<file path="config.mk">
export PLATFORM = ihp-sg13g2
export DESIGN_NAME = dm_lsu_flat
export DESIGN_NICKNAME = d
export VERILOG_FILES = /design/src/rtl/dm_lsu_pkg.sv /design/src/rtl/dm_lsu_if.sv /design/src/rtl/dm_lsu_align.sv /design/src/rtl/dm_lsu.sv /design/src/flat_wrapper.sv
export SDC_FILE = /design/constraint.sdc
export NUM_CORES = 1
export LEC_CHECK = 0
export BUFFER_PORTS_ARGS = -buffer_cell sg13g2_buf_4
export CORE_MARGIN = 20
export CORE_UTILIZATION = 44
export CTS_CLUSTER_DIAMETER = 100
export DETAILED_ROUTE_END_ITERATION = 8
export PLACE_DENSITY = 0.73
export SLEW_MARGIN = 20
export SYNTH_ARGS = -nofsm -noshare
export SYNTH_HDL_FRONTEND = slang
export SYNTH_SLANG_ARGS = --single-unit
</file>
<file path="constraint.sdc">
create_clock -name clk -period 3.5 [get_ports clk]
set_clock_uncertainty 0.1 [all_clocks]
set_input_delay 0.175 -clock clk [delete_from_list [all_inputs] [get_ports clk]]
set_output_delay 0.175 -clock clk [all_outputs]
set_load 0.02 [all_outputs]
</file>
<file path="src/rtl/dm_lsu_pkg.sv">
// Shared encodings for the data-memory load/store unit: access sizes, FSM states
// and the alignment check used when DM_LSU_MISALIGN_TRAP_EN is defined.
package dm_lsu_pkg;

  localparam logic [1:0] SZ_B   = 2'b00;
  localparam logic [1:0] SZ_H   = 2'b01;
  localparam logic [1:0] SZ_W   = 2'b10;
  localparam logic [1:0] SZ_RSV = 2'b11;

  typedef enum logic [1:0] {StIdle, StRd, StWr, StResp} state_e;

  function automatic logic is_misaligned(logic [1:0] size, logic [1:0] addr_lo);
    return ((size == SZ_H) && addr_lo[0]) || ((size == SZ_W) && (addr_lo != 2'b00));
  endfunction

endpackage

</file>
<file path="src/rtl/dm_lsu_if.sv">
// Core request/response handshake plus the single-port data-memory bus.
// master = core and memory side, slave = the LSU.
interface dm_lsu_if #(
  parameter int unsigned ADDR_W = 16
) ();

  logic              req_valid;
  logic              req_ready;
  logic              req_we;
  logic [1:0]        req_size;
  logic              req_unsigned;
  logic [31:0]       req_addr;
  logic [31:0]       req_wdata;
  logic              rsp_valid;
  logic [31:0]       rsp_rdata;
  logic              rsp_err;
  logic              dm_enable;
  logic              dm_write;
  logic [ADDR_W-1:0] dm_address;
  logic [31:0]       dm_in;
  logic [31:0]       dm_out;

  modport master (
    output req_valid, req_we, req_size, req_unsigned, req_addr, req_wdata, dm_out,
    input  req_ready, rsp_valid, rsp_rdata, rsp_err, dm_enable, dm_write, dm_address, dm_in
  );

  modport slave (
    input  req_valid, req_we, req_size, req_unsigned, req_addr, req_wdata, dm_out,
    output req_ready, rsp_valid, rsp_rdata, rsp_err, dm_enable, dm_write, dm_address, dm_in
  );

endinterface

</file>
<file path="src/rtl/dm_lsu_align.sv">
// Little-endian lane handling: extracts and extends load data, and merges sub-word
// store data into a previously read word.
module dm_lsu_align
  import dm_lsu_pkg::*;
(
  input  logic [1:0]  size,
  input  logic        zext,
  input  logic [1:0]  offset,
  input  logic [31:0] wdata,
  input  logic [31:0] rword,
  output logic [31:0] load_data,
  output logic [31:0] merged
);

  logic [7:0]  byte_sel;
  logic [15:0] half_sel;

  always_comb begin
    byte_sel  = rword[{offset, 3'b000} +: 8];
    half_sel  = offset[1] ? rword[31:16] : rword[15:0];
    load_data = rword;
    merged    = wdata;
    case (size)
      SZ_B: begin
        load_data = {{24{~zext & byte_sel[7]}}, byte_sel};
        merged    = rword;
        merged[{offset, 3'b000} +: 8] = wdata[7:0];
      end
      SZ_H: begin
        load_data = {{16{~zext & half_sel[15]}}, half_sel};
        merged    = rword;
        merged[{offset[1], 4'b0000} +: 16] = wdata[15:0];
      end
      default: begin
        load_data = rword;
        merged    = wdata;
      end
    endcase
  end

endmodule

</file>
<file path="src/rtl/dm_lsu.sv">
// Load/store unit for a single-port data memory; sub-word stores use read-modify-write.
// Define DM_LSU_MISALIGN_TRAP_EN to reject misaligned accesses instead of force-aligning.
module dm_lsu
  import dm_lsu_pkg::*;
#(
  parameter int unsigned ADDR_W = 16
) (
  input logic     clk,
  input logic     rst_n,
  dm_lsu_if.slave bus
);

  state_e            state_q;
  logic              req_ready_q;
  logic              rsp_valid_q;
  logic [31:0]       rsp_rdata_q;
  logic              rsp_err_q;
  logic              dm_enable_q;
  logic              dm_write_q;
  logic [ADDR_W-1:0] dm_address_q;
  logic [31:0]       dm_in_q;

  logic              we_q;
  logic [1:0]        size_q;
  logic              zext_q;
  logic [1:0]        off_q;
  logic [31:0]       wdata_q;

  logic              accept;
  logic              bad_req;
  logic [1:0]        off_in;
  logic [31:0]       load_data;
  logic [31:0]       merged;

  logic unused_addr;
  assign unused_addr = ^bus.req_addr[31:ADDR_W+2];

  always_comb begin
    accept = bus.req_valid && req_ready_q;
    // Force-align the lane offset; only matters when misaligned accesses are not trapped.
    case (bus.req_size)
      SZ_H:    off_in = {bus.req_addr[1], 1'b0};
      SZ_W:    off_in = 2'b00;
      default: off_in = bus.req_addr[1:0];
    endcase
`ifdef DM_LSU_MISALIGN_TRAP_EN
    bad_req = (bus.req_size == SZ_RSV) || is_misaligned(bus.req_size, bus.req_addr[1:0]);
`else
    bad_req = (bus.req_size == SZ_RSV);
`endif
  end

  dm_lsu_align u_align (
    .size      (size_q),
    .zext      (zext_q),
    .offset    (off_q),
    .wdata     (wdata_q),
    .rword     (bus.dm_out),
    .load_data (load_data),
    .merged    (merged)
  );

  always_ff @(posedge clk) begin
    if (!rst_n) begin
      state_q      <= StIdle;
      req_ready_q  <= 1'b0;
      rsp_valid_q  <= 1'b0;
      rsp_rdata_q  <= '0;
      rsp_err_q    <= 1'b0;
      dm_enable_q  <= 1'b1;
      dm_write_q   <= 1'b1;
      dm_address_q <= '0;
      dm_in_q      <= '0;
      we_q         <= 1'b0;
      size_q       <= SZ_B;
      zext_q       <= 1'b0;
      off_q        <= 2'b00;
      wdata_q      <= '0;
    end else begin
      case (state_q)
        StIdle: begin
          req_ready_q <= 1'b1;
          if (accept) begin
            req_ready_q  <= 1'b0;
            we_q         <= bus.req_we;
            size_q       <= bus.req_size;
            zext_q       <= bus.req_unsigned;
            off_q        <= off_in;
            wdata_q      <= bus.req_wdata;
            dm_address_q <= bus.req_addr[ADDR_W+1:2];
            if (bad_req) begin
              state_q     <= StResp;
              rsp_valid_q <= 1'b1;
              rsp_err_q   <= 1'b1;
              rsp_rdata_q <= '0;
            end else if (bus.req_we && (bus.req_size == SZ_W)) begin
              state_q     <= StWr;
              dm_enable_q <= 1'b0;
              dm_write_q  <= 1'b0;
              dm_in_q     <= bus.req_wdata;
            end else begin
              state_q     <= StRd;
              dm_enable_q <= 1'b0;
              dm_write_q  <= 1'b1;
            end
          end
        end
        StRd: begin
          if (we_q) begin
            state_q    <= StWr;
            dm_write_q <= 1'b0;
            dm_in_q    <= merged;
          end else begin
            state_q     <= StResp;
            dm_enable_q <= 1'b1;
            rsp_valid_q <= 1'b1;
            rsp_rdata_q <= load_data;
          end
        end
        StWr: begin
          state_q     <= StResp;
          dm_enable_q <= 1'b1;
          dm_write_q  <= 1'b1;
          dm_in_q     <= '0;
          rsp_valid_q <= 1'b1;
          rsp_rdata_q <= '0;
        end
        StResp: begin
          state_q     <= StIdle;
          req_ready_q <= 1'b1;
          rsp_valid_q <= 1'b0;
          rsp_err_q   <= 1'b0;
          rsp_rdata_q <= '0;
        end
        default: state_q <= StIdle;
      endcase
    end
  end

  assign bus.req_ready  = req_ready_q;
  assign bus.rsp_valid  = rsp_valid_q;
  assign bus.rsp_rdata  = rsp_rdata_q;
  assign bus.rsp_err    = rsp_err_q;
  assign bus.dm_enable  = dm_enable_q;
  assign bus.dm_write   = dm_write_q;
  assign bus.dm_address = dm_address_q;
  assign bus.dm_in      = dm_in_q;

endmodule

</file>
<file path="src/flat_wrapper.sv">
// flat-port wrapper written by rule: the top's interface ports become plain ports
module dm_lsu_flat import dm_lsu_pkg::*;
#(
  parameter int unsigned ADDR_W = 16
)
  (clk, rst_n, bus_req_valid, bus_req_we, bus_req_size, bus_req_unsigned, bus_req_addr, bus_req_wdata, bus_dm_out, bus_req_ready, bus_rsp_valid, bus_rsp_rdata, bus_rsp_err, bus_dm_enable, bus_dm_write, bus_dm_address, bus_dm_in);
  dm_lsu_if #(.ADDR_W(ADDR_W)) bus_i ();
  input logic clk;
  input logic rst_n;
  input wire logic [$bits(bus_i.req_valid)-1:0] bus_req_valid;
  input wire logic [$bits(bus_i.req_we)-1:0] bus_req_we;
  input wire logic [$bits(bus_i.req_size)-1:0] bus_req_size;
  input wire logic [$bits(bus_i.req_unsigned)-1:0] bus_req_unsigned;
  input wire logic [$bits(bus_i.req_addr)-1:0] bus_req_addr;
  input wire logic [$bits(bus_i.req_wdata)-1:0] bus_req_wdata;
  input wire logic [$bits(bus_i.dm_out)-1:0] bus_dm_out;
  output wire logic [$bits(bus_i.req_ready)-1:0] bus_req_ready;
  output wire logic [$bits(bus_i.rsp_valid)-1:0] bus_rsp_valid;
  output wire logic [$bits(bus_i.rsp_rdata)-1:0] bus_rsp_rdata;
  output wire logic [$bits(bus_i.rsp_err)-1:0] bus_rsp_err;
  output wire logic [$bits(bus_i.dm_enable)-1:0] bus_dm_enable;
  output wire logic [$bits(bus_i.dm_write)-1:0] bus_dm_write;
  output wire logic [$bits(bus_i.dm_address)-1:0] bus_dm_address;
  output wire logic [$bits(bus_i.dm_in)-1:0] bus_dm_in;
  assign bus_i.req_valid = bus_req_valid;
  assign bus_i.req_we = bus_req_we;
  assign bus_i.req_size = bus_req_size;
  assign bus_i.req_unsigned = bus_req_unsigned;
  assign bus_i.req_addr = bus_req_addr;
  assign bus_i.req_wdata = bus_req_wdata;
  assign bus_i.dm_out = bus_dm_out;
  assign bus_req_ready = bus_i.req_ready;
  assign bus_rsp_valid = bus_i.rsp_valid;
  assign bus_rsp_rdata = bus_i.rsp_rdata;
  assign bus_rsp_err = bus_i.rsp_err;
  assign bus_dm_enable = bus_i.dm_enable;
  assign bus_dm_write = bus_i.dm_write;
  assign bus_dm_address = bus_i.dm_address;
  assign bus_dm_in = bus_i.dm_in;
  dm_lsu #(.ADDR_W(ADDR_W)) u_core (.clk(clk), .rst_n(rst_n), .bus(bus_i));
endmodule
</file>
<file path="ihp-sg13g2_excerpts/config.mk">
# From ihp-sg13g2/config.mk (excerpt)
# The design's config.mk overrides what is set with ?=.
export DONT_USE_CELLS += \
sg13g2_lgcp_1 \
sg13g2_sighold \
sg13g2_slgcp_1 \
sg13g2_dfrbp_2
export MIN_ROUTING_LAYER    ?= Metal2
export MAX_ROUTING_LAYER    ?= Metal5
</file>
<file path="ihp-sg13g2_excerpts/tech.lef">
# From ihp-sg13g2/lef/sg13g2_tech.lef (excerpt)
LAYER Metal1
  TYPE ROUTING ;
  DIRECTION HORIZONTAL ;
  PITCH 0.42 ;
  WIDTH 0.16 ;
END Metal1
LAYER Metal2
  TYPE ROUTING ;
  DIRECTION VERTICAL ;
  PITCH 0.48 ;
  WIDTH 0.20 ;
END Metal2
LAYER Metal3
  TYPE ROUTING ;
  DIRECTION HORIZONTAL ;
  PITCH 0.42 ;
  WIDTH 0.20 ;
END Metal3
LAYER Metal4
  TYPE ROUTING ;
  DIRECTION VERTICAL ;
  PITCH 0.48 ;
  WIDTH 0.20 ;
END Metal4
LAYER Metal5
  TYPE ROUTING ;
  DIRECTION HORIZONTAL ;
  PITCH 0.42 ;
  WIDTH 0.20 ;
END Metal5
# From ihp-sg13g2/lef/sg13g2_stdcell.lef (excerpt)
SITE CoreSite
  CLASS CORE ;
  SIZE 0.48 BY 3.78 ;
END CoreSite
</file>
<file path="ihp-sg13g2_excerpts/setRC.tcl">
# From ihp-sg13g2/setRC.tcl (excerpt)
# kohm/um and pF/um, for estimates until the routed wires are extracted.
set_layer_rc -layer Metal2 -resistance 2.53519E-03 -capacitance 1.69121E-04
set_layer_rc -layer Metal3 -resistance 1.54329E-03 -capacitance 1.82832E-04
set_layer_rc -layer Metal4 -resistance 6.31424E-04 -capacitance 1.66454E-04
set_layer_rc -layer Metal5 -resistance 6.84051E-04 -capacitance 8.57431E-05
set_wire_rc -signal -resistance 2.07259E-03 -capacitance 1.73072E-04
set_wire_rc -clock -resistance 2.48603E-03 -capacitance 1.44812E-04
</file>
<file path="ihp-sg13g2_excerpts/cells.lib">
/* Excerpt of the cell library that the flow read, with its values unchanged. It holds, for a
   selection of cell families, the type with the most instances after synthesis of the first run.
   Some cells of the worst setup path after synthesis of the first run are included. Delay tables
   are given for some arcs of that path, cut to the rows and columns near its slews and loads. Where
   several tables fit an arc's edges, the slowest sets its delay; tables that set no delay on this
   path are left out. Everything else is left out. */
/* ihp-sg13g2/lib/sg13g2_stdcell_typ_1p20V_25C.lib */
library (sg13g2_stdcell_typ_1p20V_25C) {
  delay_model : table_lookup;
  capacitive_load_unit (1,pf);
  leakage_power_unit : "1pW";
  time_unit : "1ns";
  voltage_unit : "1V";
  nom_temperature : 25;
  nom_voltage : 1.2;
  operating_conditions (sg13g2_stdcell_typ_1p20V_25C) {
    process : 1;
    temperature : 25;
    voltage : 1.2;
  }
  lu_table_template (TIMING_DELAY_7x7ds1) {
    variable_1 : input_net_transition;
    variable_2 : total_output_net_capacitance;
  }
  cell (sg13g2_a21oi_1) {
    area : 9.072;
    cell_leakage_power : 114.477;
    pin (Y) {
      direction : "output";
      function : "!((A1*A2)+B1)";
      max_capacitance : 0.3;
    }
    pin (A1) {
      direction : "input";
      capacitance : 0.00301392;
      rise_capacitance : 0.00298592;
      fall_capacitance : 0.00304192;
    }
    pin (A2) {
      direction : "input";
      capacitance : 0.00304949;
      rise_capacitance : 0.00309582;
      fall_capacitance : 0.00300316;
    }
    pin (B1) {
      direction : "input";
      capacitance : 0.00287829;
      rise_capacitance : 0.0029488;
      fall_capacitance : 0.00280779;
    }
  }
  cell (sg13g2_buf_4) {
    area : 14.5152;
    pin (X) {
      direction : "output";
      function : "A";
      max_capacitance : 1.2;
      timing () {
        related_pin : "A";
        timing_sense : positive_unate;
        timing_type : combinational;
        cell_rise (TIMING_DELAY_7x7ds1) {
          index_1 ("0.0186, 0.0966");
          index_2 ("0.001, 0.0936, 0.156");
          values ( \
            "0.0708627, 0.146472, 0.190494", \
            "0.112562, 0.189354, 0.233147" \
          );
        }
      }
    }
    pin (A) {
      direction : "input";
      capacitance : 0.00370215;
      rise_capacitance : 0.0038592;
      fall_capacitance : 0.00354511;
    }
  }
  cell (sg13g2_dfrbpq_1) {
    area : 48.9888;
    cell_leakage_power : 510.516;
    pin (Q) {
      direction : "output";
      function : "IQ";
      max_capacitance : 0.3;
    }
    pin (CLK) {
      direction : "input";
      capacitance : 0.00276968;
      rise_capacitance : 0.00296935;
      fall_capacitance : 0.00253673;
    }
    pin (D) {
      direction : "input";
      capacitance : 0.00141962;
      rise_capacitance : 0.00140953;
      fall_capacitance : 0.00142972;
    }
    pin (RESET_B) {
      direction : "input";
      capacitance : 0.00508666;
      rise_capacitance : 0.00509659;
      fall_capacitance : 0.00507838;
    }
    ff (IQ,IQN) {
      clear : "RESET_B'";
      clocked_on : "CLK";
      next_state : "D";
    }
  }
  cell (sg13g2_mux2_1) {
    area : 18.144;
    pin (X) {
      direction : "output";
      function : "(!S*A0)+(S*A1)";
      max_capacitance : 0.3;
      timing () {
        related_pin : "S";
        timing_sense : negative_unate;
        timing_type : combinational;
        when : "(A0 * !A1)";
        cell_fall (TIMING_DELAY_7x7ds1) {
          index_1 ("0.0186, 0.0966");
          index_2 ("0.001, 0.0234");
          values ( \
            "0.138607, 0.204684", \
            "0.171992, 0.237997" \
          );
        }
      }
    }
    pin (A0) {
      direction : "input";
      capacitance : 0.00278055;
      rise_capacitance : 0.00282301;
      fall_capacitance : 0.00273808;
    }
    pin (A1) {
      direction : "input";
      capacitance : 0.00288461;
      rise_capacitance : 0.0029269;
      fall_capacitance : 0.00284232;
    }
    pin (S) {
      direction : "input";
      capacitance : 0.00505031;
      rise_capacitance : 0.00509659;
      fall_capacitance : 0.00500403;
    }
  }
  cell (sg13g2_nand2_1) {
    area : 7.2576;
    cell_leakage_power : 81.2456;
    pin (Y) {
      direction : "output";
      function : "!(A*B)";
      max_capacitance : 0.3;
    }
    pin (A) {
      direction : "input";
      capacitance : 0.00288593;
      rise_capacitance : 0.00292764;
      fall_capacitance : 0.00284422;
    }
    pin (B) {
      direction : "input";
      capacitance : 0.00297812;
      rise_capacitance : 0.00309603;
      fall_capacitance : 0.0028602;
    }
  }
  cell (sg13g2_nand2b_1) {
    area : 9.072;
    pin (Y) {
      direction : "output";
      function : "!(!A_N*B)";
      max_capacitance : 0.3;
      timing () {
        related_pin : "B";
        timing_sense : negative_unate;
        timing_type : combinational;
        cell_fall (TIMING_DELAY_7x7ds1) {
          index_1 ("0.0186, 0.0966");
          index_2 ("0.001, 0.0234");
          values ( \
            "0.0378554, 0.132506", \
            "0.0611691, 0.167966" \
          );
        }
      }
    }
    pin (A_N) {
      direction : "input";
      capacitance : 0.00224218;
      rise_capacitance : 0.0022721;
      fall_capacitance : 0.00221226;
    }
    pin (B) {
      direction : "input";
      capacitance : 0.00302537;
      rise_capacitance : 0.00314371;
      fall_capacitance : 0.00290704;
    }
  }
  cell (sg13g2_o21ai_1) {
    area : 9.072;
    cell_leakage_power : 126.64;
    pin (Y) {
      direction : "output";
      function : "!((A1+A2)*B1)";
      max_capacitance : 0.3;
      timing () {
        related_pin : "A2";
        timing_sense : negative_unate;
        timing_type : combinational;
        cell_rise (TIMING_DELAY_7x7ds1) {
          index_1 ("0.0186, 0.0966");
          index_2 ("0.001, 0.0234");
          values ( \
            "0.0584838, 0.216364", \
            "0.0878974, 0.251992" \
          );
        }
      }
    }
    pin (A1) {
      direction : "input";
      capacitance : 0.00337155;
      rise_capacitance : 0.00346418;
      fall_capacitance : 0.00327892;
    }
    pin (A2) {
      direction : "input";
      capacitance : 0.0033406;
      rise_capacitance : 0.00352754;
      fall_capacitance : 0.00315366;
    }
    pin (B1) {
      direction : "input";
      capacitance : 0.00320963;
      rise_capacitance : 0.00329962;
      fall_capacitance : 0.00311964;
    }
  }
}
</file>
# Cells and area after synthesis of the first run, for the excerpt's cell types
# cell_type count area_um2
set synth_cell_usage {}
lappend synth_cell_usage {nand2_1 146 1059.6}
lappend synth_cell_usage {dfrbpq_1 125 6123.6}
lappend synth_cell_usage {o21ai_1 80 725.8}
lappend synth_cell_usage {a21oi_1 73 662.3}
lappend synth_cell_usage {nand2b_1 28 254.0}
lappend synth_cell_usage {mux2_1 20 362.9}
lappend synth_cell_usage {buf_4 10 145.2}
lappend synth_cell_usage {{other types (27)} 453 4665.4}
lappend synth_cell_usage {{all cells} 935 13998.7}

# Cell delays on the worst setup path before layout of the first run
# Ideal clock, no wire load.
dict set report synth_path_start {
  path_type {reg-to-reg}
  launch_clk_at_ns 0.0000
}
# cell_type arc edges input_slew_ns load_pF arc_delay_ns
set synth_arcs {}
lappend synth_arcs {dfrbpq_1 {CLK to Q} {rise to rise} 0.0000 0.0164 0.1920}
lappend synth_arcs {buf_4 {A to X} {rise to rise} 0.0761 0.0279 0.1238}
lappend synth_arcs {nand2b_1 {B to Y} {rise to fall} 0.0466 0.0026 0.0532}
lappend synth_arcs {buf_2 {A to X} {fall to fall} 0.0331 0.0267 0.1025}
lappend synth_arcs {a21oi_1 {A2 to Y} {fall to rise} 0.0532 0.0027 0.0774}
lappend synth_arcs {buf_2 {A to X} {rise to rise} 0.0553 0.0388 0.1319}
lappend synth_arcs {mux2_1 {S to X} {rise to fall} 0.0889 0.0032 0.1750}
lappend synth_arcs {o21ai_1 {A2 to Y} {fall to rise} 0.0358 0.0014 0.0679}
dict set report synth_capture {
  t_arrival_ns 0.9236
  required_time_ns 3.2733
  setup_slack_ns 2.3496
}

==> results.tsv, run 1 <==
metric	value	unit
netlist_area	14000	µm²
rows	46	
yosys_warnings	1	
synth_area_leaders	dfrbpq_1 44%, nand2_1 7.6%, o21ai_1 5.2%, a21oi_1 4.7%, a221oi_1 4.1%	
drt_wl_total	37.7	mm
grt_max_degree	17	
drtAntennaViolNets	0	
cellLeakagePower	841	nW
reg2reg_from	u_core.size_q[1]	
nWellTaps	0	
grt_pass1_wl	56.7	mm
coreArea	31000	µm²
ir_worst_vdd	0.00624	V
fin_crit	1.92	ns
cpPeakStageDelay	0.36	ns
reg2reg_to	u_core.bus.dm_in[11]	
cp.arrival	2.06	ns
port-buffer-count	173	
cts_buffer_depth	3	
violations	fanout limit	
slew_violations	0	
initial_core_util	0.452	
routed_via_density	5.83	
use_metal2	0.251	
ys_ff_latch	125	
drcViolationCount	0	
timing.setup.tns	0	ns
metal3_usage	0.167	
insertion_delay	0.37	ns
firstDrtPassIters	5	
internal_power	0.00419	W
cpMostUsedCell	buf_1	
grt_util_metal4	0.00406	
ctsRootBufferMaster	buf_8	
globalplace.congestion	0.566	
cp.required	3.64	ns
p_sw_frac	0.250	
dr.first_iter.drc_count	530	
period_share	0.548	
die_width	218	µm
hp-class	in2reg	
seq_power_share	0.423	
antenna_found_initial	0	
slew_headroom	0.803	
cts_setup_buffers	0	
n_fill_cell	1539	
crit_path_end_kind	flip-flop	
min_to	u_core.bus.rsp_rdata[2]	
yosysUniqueCellTypes	34	
setup_viol	0	
status	finished with violations	
grt_usage	0.103	
seq_area_frac_synth	0.437	
p_clk_frac	0.342	
r2r_slack	1.73	ns
htreeDepth	5	
vias	8034	
pwr-share-comb	0.236	
fin_ws	1.58	ns
cts_resized	0	
synth_top_cell_area_share	0.437	
crit_slowest_cell	dlygate4sd3_1	
min_path_cells	3	
finalCoreUtilization	0.648	
r2r_cells	7	
powerDensity	278	nW/µm²
die_y	218	µm
insertedDiodeCount	0	
path_class	in2reg	
grt.busiest_layer	Metal2	
synth_cells	935	
cts_tree	built	
finalHoldViolations	0	
dp_hpwl	29.2	mm
clock-sinks	125	
netlist_top_cells_count	146 x nand2_1, 125 x dfrbpq_1, 80 x o21ai_1, 73 x a21oi_1, 51 x nand3_1	
synthFlopType	dfrbpq_1	
cts-buffers-inserted	49	
drv_fanout	1	
syn2layout_area_growth	43.4	%
worstHoldStart	bus_dm_out[2]	
ios	188	
cap_viol_max_count	0	
syn_avg_cell_area	15.0	µm²
start_kind	input port	
synth_most_common_cell	nand2_1	
drive_gt1_frac	0.166	
worst-path-max-fanout	8	
path_cells	dlygate4sd3_1 -> buf_4 -> inv_1 -> buf_1 -> buf_1 -> buf_1 -> buf_1 -> buf_1 -> buf_1 -> a21oi_1	
final_nets	1479	
grt_overflow_total	0	
synth_area_leader_cell	dfrbpq_1	
dp_slack	1.63	ns
fp.dieArea	47700	µm²
ctsHoldBuffers	79	
grt_pass1_vias	8214	
grt_setup_unrepaired	false	
cts.reportedPaths.clkPinSlew	0.02	ns
p_sw	0.00140	W
max_freq	0.521	GHz
instances_no_fill	1377	
avgRoutedWirePerCell	27.4	µm
place_inst	1246	
worst_pin_slew	0.495	ns
==> cell families after synthesis <==
logic type | share of synthesized area
other cells | 0.000518
compound gates | 0.195
mux | 0.0259
xor+xnor | 0.00104
flops | 0.437
buf+inv | 0.0858
simple gates | 0.254
==> flip-flops by register name (all words and copies together), names as in the netlist, 2 cells and up <==
register and cells:
u_core.bus.rsp_rdata 32, u_core.size_q 2, u_core.bus.dm_address 16, u_core.state_q 2
u_core.wdata_q 32, u_core.off_q 2, u_core.bus.dm_in 32
==> stage by stage <==
| stage | power [W] | hold WS (ns) | area (µm²) |
|---|---|---|---|
| after global routing | 0.00580 | 0.0133 | 20100 |
| final | 0.00559 | 0.0230 | 20100 |
| after CTS | 0.00560 | 0.00873 | 20100 |
| after detailed placement | 0.00363 | 0.187 | 17300 |
| after floorplan | 0.00313 | 0.175 | 14900 |
| after global placement | 0.00361 | 0.180 | 17300 |
==> cell usage in the layout, fill, tap and decap left out, types with 20 or more instances in the layout <==
cell type      netlist  layout
dlygate4sd3_1        0      79
nand3_1             51      51
a221oi_1            40      40
a21o_1              32      32
dfrbpq_1           125     125
nor2b_1             36      36
buf_8                7      33
o21ai_1             80      80
tiehi                1     125
nand2_1            146     146
mux2_1              20      20
buf_1               45     113
a21oi_1             73      73
and4_1              23      23
nand2b_1            28      28
a22oi_1             33      33
buf_4               10     173
and2_1              29      29
inv_1               42      45
==> per-layer routing <==
| layer | vias to the layer above | wire, µm |
|---|---|---|
| Metal1 | 4135 | - |
| Metal2 | 3639 | 18700 |
| Metal3 | 260 | 17200 |
| Metal4 | 0 | 1700 |
| Metal5 | - | 0 |
==> worst max path at each step <==
stage	start	end
global placement	rst_n	u_core.bus.dm_address[3]
detailed placement	rst_n	u_core.bus.dm_address[8]
CTS	rst_n	u_core.bus.dm_address[8]
global route	rst_n	u_core.bus.dm_address[4]
finish	rst_n	u_core.bus.dm_address[8]
floorplan	u_core.off_q[0]	u_core.bus.dm_in[4]
==> layout make-up <==
cell class / count / area [µm²] / share of cell area
multi-input cells: 668 / 6670 / 0.332
flip-flops and latches: 125 / 6120 / 0.305
repair buffers: 365 / 4620 / 0.230
clock buffers: 49 / 1500 / 0.0749
tie cells: 125 / 907 / 0.0452
inverters: 42 / 229 / 0.0114
clock inverters: 3 / 16.3 / 0.000814
==> power by group through the flow <==
stage | logic [W] | clock network [W] | registers, W
6_report | 0.00132 | 0.00191 | 0.00236
2_1_floorplan | 0.000699 | 0 | 0.00243
3_3_place_gp | 0.00124 | 0 | 0.00237
4_1_cts | 0.00131 | 0.00192 | 0.00236
3_5_place_dp | 0.00125 | 0 | 0.00238
5_1_grt | 0.00143 | 0.00199 | 0.00238
==> critical path: cells and delay by family <==
kind,cells,cell delay [ns]
compound gates,1,0.06
buf+inv,9,1.81
Power figures use the tool's default switching activity.
==> run 2: changes to the inputs <==
ABC_AREA = 1   (was default)
PLACE_DENSITY = 0.77   (was 0.73)
clock period = 1.55 ns   (was 3.5 ns; I/O delays follow)
==> run 2 against run 1 <==
  * Routed wire length down 3.8%
  * Clock power up 120%
  * Setup slack worse by 1.5 ns
  * Global-route usage up 0.44 points
  * Non-clock buffer count up 8
  * Register-to-register slack worse by 1.6 ns
  * Sequential share of layout area up 1.2 points
  * Largest cell class is now sequential cells
  * Synthesized area down 8.5%
  * The run still ends with fanout limit unresolved
==> results.tsv, run 2 <==
metric	value	unit	change
r2r_cells	7		unchanged
rows	44		was 46
cts_tree	built		unchanged
drv_fanout	1		unchanged
die_width	211	µm	was 218 µm
synth_area_leader_cell	dfrbpq_1		unchanged
yosysUniqueCellTypes	26		was 34
synth_area_leaders	dfrbpq_1 48%, a21oi_1 11%, nand2_1 10%, o21ai_1 7.0%, inv_1 3.1%		was dfrbpq_1 44%, nand2_1 7.6%, o21ai_1 5.2%, a21oi_1 4.7%, a221oi_1 4.1%
crit_path_end_kind	flip-flop		unchanged
reg2reg_to	u_core.bus.dm_address[2]		was u_core.bus.dm_in[11]
final_common_cell	nand2_1		was buf_4
clock-sinks	125		unchanged
wl_metal2	18.4	mm	was 18.7 mm
violations	fanout limit		unchanged
cpMostUsedCell	nor2_2		was buf_1
slew_headroom	0.891		was 0.803
synth_cells	890		was 935
worst_pin_slew	0.274	ns	was 0.495 ns
ys_ff_latch	125		unchanged
status	finished with violations		unchanged
grt_overflow_total	0		unchanged
finalHoldViolations	0		unchanged
cp.arrival	1.61	ns	was 2.06 ns
antenna_found_initial	0		unchanged
vias	7707		was 8034
yosys_warnings	1		unchanged
dr.first_iter.drc_count	516		was 530
worstSetupStartpoint	u_core.state_q[0]		was rst_n
max_freq	0.684	GHz	
drive_gt1_frac	0.209		was 0.166
grt_usage	0.108		was 0.103
hp-class	in2reg		unchanged
drcViolationCount	0		unchanged
routed_via_density	5.61		was 5.83
globalplace.congestion	0.572		was 0.566
port-buffer-count	173		unchanged
placedInstanceArea	16200	µm²	was 17300 µm²
period_share	0.943		
metal4_length	1.78	mm	was 1.70 mm
seq_area_frac_synth	0.478		was 0.437
avgRoutedWirePerCell	26.4	µm	was 27.4 µm
cts-buffers-inserted	49		unchanged
r2r_slack	0.09	ns	was 1.73 ns
syn_avg_cell_area	14.4	µm²	was 15.0 µm²
insertedDiodeCount	0		unchanged
dp_slack	0.136	ns	was 1.63 ns
cellLeakagePower	733	nW	was 841 nW
cpPeakStageDelay	0.40	ns	was 0.36 ns
fin_ws	0.0882	ns	was 1.58 ns
final_cell_mix	183 x nand2_1, 179 x buf_4, 149 x a21oi_1		was 173 x buf_4, 146 x nand2_1, 125 x dfrbpq_1, 125 x tiehi, 113 x buf_1
fp.dieArea	44400	µm²	was 47700 µm²
cp.required	1.69	ns	was 3.64 ns
cap_viol_max_count	0		unchanged
synthFlopType	dfrbpq_1		unchanged
drtAntennaViolNets	0		unchanged
fin_crit	1.46	ns	
wl_metal3	16.0	mm	was 17.2 mm
synth_top_cell_area_share	0.478		was 0.437
start_kind	flip-flop		was input port
path_cells	nor2_2 -> inv_2 -> nor2_2 -> buf_8 -> buf_1 -> a21oi_1 -> dlygate4sd3_1		was dlygate4sd3_1 -> buf_4 -> inv_1 -> buf_1 -> buf_1 -> buf_1 -> buf_1 -> buf_1 -> buf_1 -> a21oi_1
ios	188		unchanged
grt_max_degree	17		unchanged
firstDrtPassIters	4		was 5
grt_setup_unrepaired	false		unchanged
cts_buffer_depth	3		unchanged
dr.max_layer_used	Metal5		was Metal4
timing.setup.tns	0	ns	unchanged
die_y	211	µm	was 218 µm
grt_pass1_wl	54.3	mm	was 56.7 mm
crit_slowest_cell	dlygate4sd3_1		unchanged
syn2layout_area_growth	50.9	%	was 43.4%
grt_pass1_vias	7650		was 8214
netlist_area	12800	µm²	was 14000 µm²
path_class	reg2reg		was in2reg
htreeDepth	5		unchanged
cts.reportedPaths.clkPinSlew	0.02	ns	about the same
reg2reg_from	u_core.state_q[0]		was u_core.size_q[1]
initial_core_util	0.452		about the same
drt_wl_total	36.2	mm	was 37.7 mm
dp_hpwl	27.3	mm	was 29.2 mm
ir_worst_vdd	0.0188	V	was 0.00624 V
nWellTaps	0		unchanged
crit_end	u_core.bus.dm_address[2]		was u_core.bus.dm_address[8]
coreArea	28300	µm²	was 31000 µm²
final_nets	1477		was 1479
insertion_delay	0.37	ns	about the same
setup_viol	0		unchanged
final_area	19300	µm²	was 20100 µm²
ctsRootBufferMaster	buf_8		unchanged
worst-path-max-fanout	8		unchanged
synth_most_common_cell	nand2_1		unchanged
netlist_top_cells_count	184 x nand2_1, 150 x a21oi_1, 125 x dfrbpq_1, 99 x o21ai_1, 73 x inv_1		was 146 x nand2_1, 125 x dfrbpq_1, 80 x o21ai_1, 73 x a21oi_1, 51 x nand3_1
finalCoreUtilization	0.682		was 0.648
powerDensity	586	nW/µm²	was 278 nW/µm²
slew_violations	0		unchanged
## run 2: critical path: cells and delay by family (launching register included)
kind | cells | cell delay, ns
flops | 1 | 0.20
buf+inv | 4 | 0.73
simple gates | 2 | 0.19
compound gates | 1 | 0.11
## run 2: what timing repair did
item,4_1_cts,5_1_grt
hold buffers,94,0
setup buffers,0,2
setup endpoints to repair,0,10
hold endpoints to repair,123,0
resized for setup,0,9
## run 2: kinds of logic (layout without fill, tap and decap cells)
group,Yosys count,count (layout),synth area share
compound gates,282,282,0.207
other cells,1,125,0.000567
simple gates,338,338,0.214
buf+inv,144,505,0.100
flops,125,125,0.478
## run 2: area by class of cell
class                      instances  area (µm²)
clock buffer                      49        1500
clock inverter                     3        16.3
fill                            1344        9010
inverter                          80         461
multi-input combinational        620        5410
sequential                       125        6130
tie                              125         907
timing repair buffer             373        4910
## run 2: worst min-delay path by stage
stage	from	cells after the start	slack (ns)	end
final	bus_req_addr[6]	4	0.16	u_core.bus.dm_address[4]
after global routing	bus_req_addr[14]	4	0.13	u_core.bus.dm_address[12]
after CTS	bus_req_addr[7]	4	0.13	u_core.bus.dm_address[5]
after detailed placement	bus_req_addr[2]	3	0.14	u_core.bus.dm_address[0]
after global placement	bus_req_addr[3]	3	0.14	u_core.bus.dm_address[1]
after floorplan	bus_req_wdata[31]	2	0.08	u_core.wdata_q[31]
## run 2: routing by layer
metal,up-vias,track usage
Metal1,3902,-
Metal2,3497,0.271
Metal3,304,0.169
Metal4,4,0.00219
Metal5,-,0
## run 2: power by group
| group | internal (W) | switching (W) |
|---|---|---|
| logic | 0.000878 | 0.00113 |
| clock network | 0.00306 | 0.00122 |
| registers | 0.00487 | 0.000159 |
## run 2: metrics by stage
step / instances / hold slack, ns / total power [W]
floorplan: 1014 / 0.0770 / 0.00610
global placement: 1227 / 0.142 / 0.00680
detailed placement: 1227 / 0.142 / 0.00684
CTS: 1373 / 0.128 / 0.0113
global route: 1375 / 0.134 / 0.0117
finish: 1375 / 0.160 / 0.0113
==> run 3: changes to the inputs <==
PLACE_DENSITY = 0.74   (was 0.77)
clock period = 1.83 ns   (was 1.55 ns; I/O delays follow)
==> run 3 against run 2 <==
  * The flow still finishes with violations (fanout limit)
  * Maximum frequency shrank 16%
  * Critical path depth grew 2
  * Core utilization grew 0.15 points
  * Die area is the same
  * Final cell count is essentially flat
  * Critical path type unchanged
  * Sequential share of layout area shrank 0.068 points
  * Hold slack gained 0.015 ns
  * Global-route usage grew 0.20 points
  * Sequential power shrank 15%
  * Combinational power shrank 15%
  * Register-to-register slack is essentially flat
  * First-iteration DRC count grew 1.7%
==> results.tsv, run 3 (same netlist as run 2, synthesis figures left out) <==
metric	value	unit	change
coreArea	28300	µm²	unchanged
port-buffer-count	173		unchanged
final_area	19400	µm²	was 19300 µm²
n_fill_cell	1336		was 1344
r2r_cells	9		was 7
path_cells	inv_2 -> nor3_1 -> buf_1 -> buf_2 -> a22oi_1 -> dlygate4sd3_1 -> nand2_1 -> nand2_1 -> a21oi_1		was nor2_2 -> inv_2 -> nor2_2 -> buf_8 -> buf_1 -> a21oi_1 -> dlygate4sd3_1
grt_overflow_total	0		unchanged
clock-sinks	125		unchanged
cts-buffers-inserted	49		unchanged
grt_setup_unrepaired	false		unchanged
final_common_cell	nand2_1		unchanged
syn2layout_area_growth	51.3	%	was 50.9%
cap_viol_max_count	0		unchanged
insertion_delay	0.37	ns	about the same
regArea	6130	µm²	unchanged
drv_fanout	1		unchanged
status	finished with violations		unchanged
fin_ws	0.0892	ns	was 0.0882 ns
ios	188		unchanged
use_metal2	0.269		was 0.271
fin_crit	1.74	ns	was 1.46 ns
cp.required	1.97	ns	was 1.69 ns
final_cell_mix	184 x nand2_1, 176 x buf_4, 150 x a21oi_1		was 183 x nand2_1, 179 x buf_4, 149 x a21oi_1
globalplace.congestion	0.568		was 0.572
cpMostUsedCell	nand2_1		was nor2_2
crit_end	u_core.bus.rsp_rdata[11]		was u_core.bus.dm_address[2]
crit_slowest_cell	dlygate4sd3_1		unchanged
routed_via_density	5.54		was 5.61
htreeDepth	5		unchanged
grt_util_metal4	0.00368		was 0.00219
dr.first_iter.drc_count	525		was 516
ir_worst_vdd	0.0171	V	was 0.0188 V
timing.setup.tns	0	ns	unchanged
worst-path-max-fanout	8		unchanged
setup_viol	0		unchanged
max_freq	0.574	GHz	was 0.684 GHz
start_kind	flip-flop		unchanged
final_nets	1478		was 1477
cts.reportedPaths.clkPinSlew	0.03	ns	was 0.02 ns
antenna_found_initial	0		unchanged
die_y	211	µm	unchanged
reg2reg_to	u_core.bus.rsp_rdata[11]		was u_core.bus.dm_address[2]
multiInputGateArea	5400	µm²	was 5410 µm²
ctsRootBufferMaster	buf_8		unchanged
worst_pin_slew	0.318	ns	was 0.274 ns
hp-class	in2reg		unchanged
grt_pass1_wl	55.1	mm	was 54.3 mm
nWellTaps	0		unchanged
worstSetupStartpoint	u_core.off_q[1]		was u_core.state_q[0]
r2r_slack	0.09	ns	about the same
vias	7623		was 7707
cp.arrival	1.89	ns	was 1.61 ns
dp_hpwl	27.0	mm	was 27.3 mm
grt_pass1_vias	7895		was 7650
hold_ws	0.175	ns	was 0.160 ns
path_class	reg2reg		unchanged
firstDrtPassIters	5		was 4
finalCoreUtilization	0.684		was 0.682
grt.busiest_layer	Metal2		unchanged
drt_wl_total	36.3	mm	was 36.2 mm
placedInstanceArea	16200	µm²	about the same
violations	fanout limit		unchanged
insertedDiodeCount	0		unchanged
period_share	0.951		was 0.943
cpPeakStageDelay	0.41	ns	was 0.40 ns
reg2reg_from	u_core.off_q[1]		was u_core.state_q[0]
avgRoutedWirePerCell	26.4	µm	about the same
metal3_usage	0.176		was 0.169
grt_usage	0.110		was 0.108
slew_violations	0		unchanged
cts_tree	built		unchanged
cts_buffer_depth	3		unchanged
drtAntennaViolNets	0		unchanged
initial_core_util	0.452		unchanged
grt_max_degree	17		unchanged
crit_path_end_kind	flip-flop		unchanged
finalHoldViolations	0		unchanged
drive_gt1_frac	0.204		was 0.209
dp_slack	0.226	ns	was 0.136 ns
slew_headroom	0.873		was 0.891
rows	44		unchanged
cellLeakagePower	733	nW	about the same
die_width	211	µm	unchanged
powerDensity	495	nW/µm²	was 586 nW/µm²
drcViolationCount	0		unchanged
fp.dieArea	44400	µm²	unchanged
==> run 3: cell count changes in the layout (fill, tap and decap cells not counted), sizes merged <==
cell         delta
buf             -8
dlygate4sd3     +9
==> run 3: metrics by stage <==
stage          cells  power (W)
6_report        1376    0.00959
5_1_grt         1376    0.00995
4_1_cts         1375    0.00958
3_5_place_dp    1220    0.00578
3_3_place_gp    1220    0.00576
2_1_floorplan   1014    0.00516
==> run 3: where the power goes <==
group / switching, W / internal (W) / total (W)
Sequential: 0.000135 / 0.00412 / 0.00426
Clock: 0.00103 / 0.00259 / 0.00363
Combinational: 0.000954 / 0.000746 / 0.00170
Total: 0.00212 / 0.00746 / 0.00959
==> run 3: worst min path at each step <==
stage | from | endpoint | slack [ns] | cells after the start
3_3_place_gp | bus_req_addr[10] | u_core.bus.dm_address[8] | 0.16 | 3
6_report | bus_req_addr[13] | u_core.bus.dm_address[11] | 0.18 | 4
3_5_place_dp | bus_req_addr[3] | u_core.bus.dm_address[1] | 0.16 | 3
4_1_cts | bus_req_addr[13] | u_core.bus.dm_address[11] | 0.14 | 4
5_1_grt | bus_req_addr[13] | u_core.bus.dm_address[11] | 0.16 | 4
2_1_floorplan | bus_req_wdata[31] | u_core.wdata_q[31] | 0.09 | 2
==> run 3: layer usage <==
layer | vias up | routed length [µm]
Metal1 | 3903 | -
Metal2 | 3463 | 18400
Metal4 | 0 | 1640
Metal5 | - | 0
Metal3 | 257 | 16300
==> run 3: worst max-delay path: cells and delay by family, from the launching register on <==
kind | cells | cell delay, ns
AOI/OAI and AO/OA | 2 | 0.17
buffers and inverters | 4 | 0.83
DFF | 1 | 0.24
and+or+nand+nor | 3 | 0.25
==> run 3: layout make-up <==
| type | instances | area share |
|---|---|---|
| tie | 125 | 0.0468 |
| clock buffer | 49 | 0.0776 |
| multi-input combinational | 620 | 0.279 |
| inverter | 80 | 0.0237 |
| sequential | 125 | 0.316 |
| timing repair buffer | 374 | 0.256 |
| clock inverter | 3 | 0.000843 |
==> run 3: timing repair <==
action	in CTS	in global routing
endpoints found under the hold margin	121	0
gates resized for setup	0	4
setup buffers	0	1
hold buffers	103	0
endpoints found under the setup margin	0	7
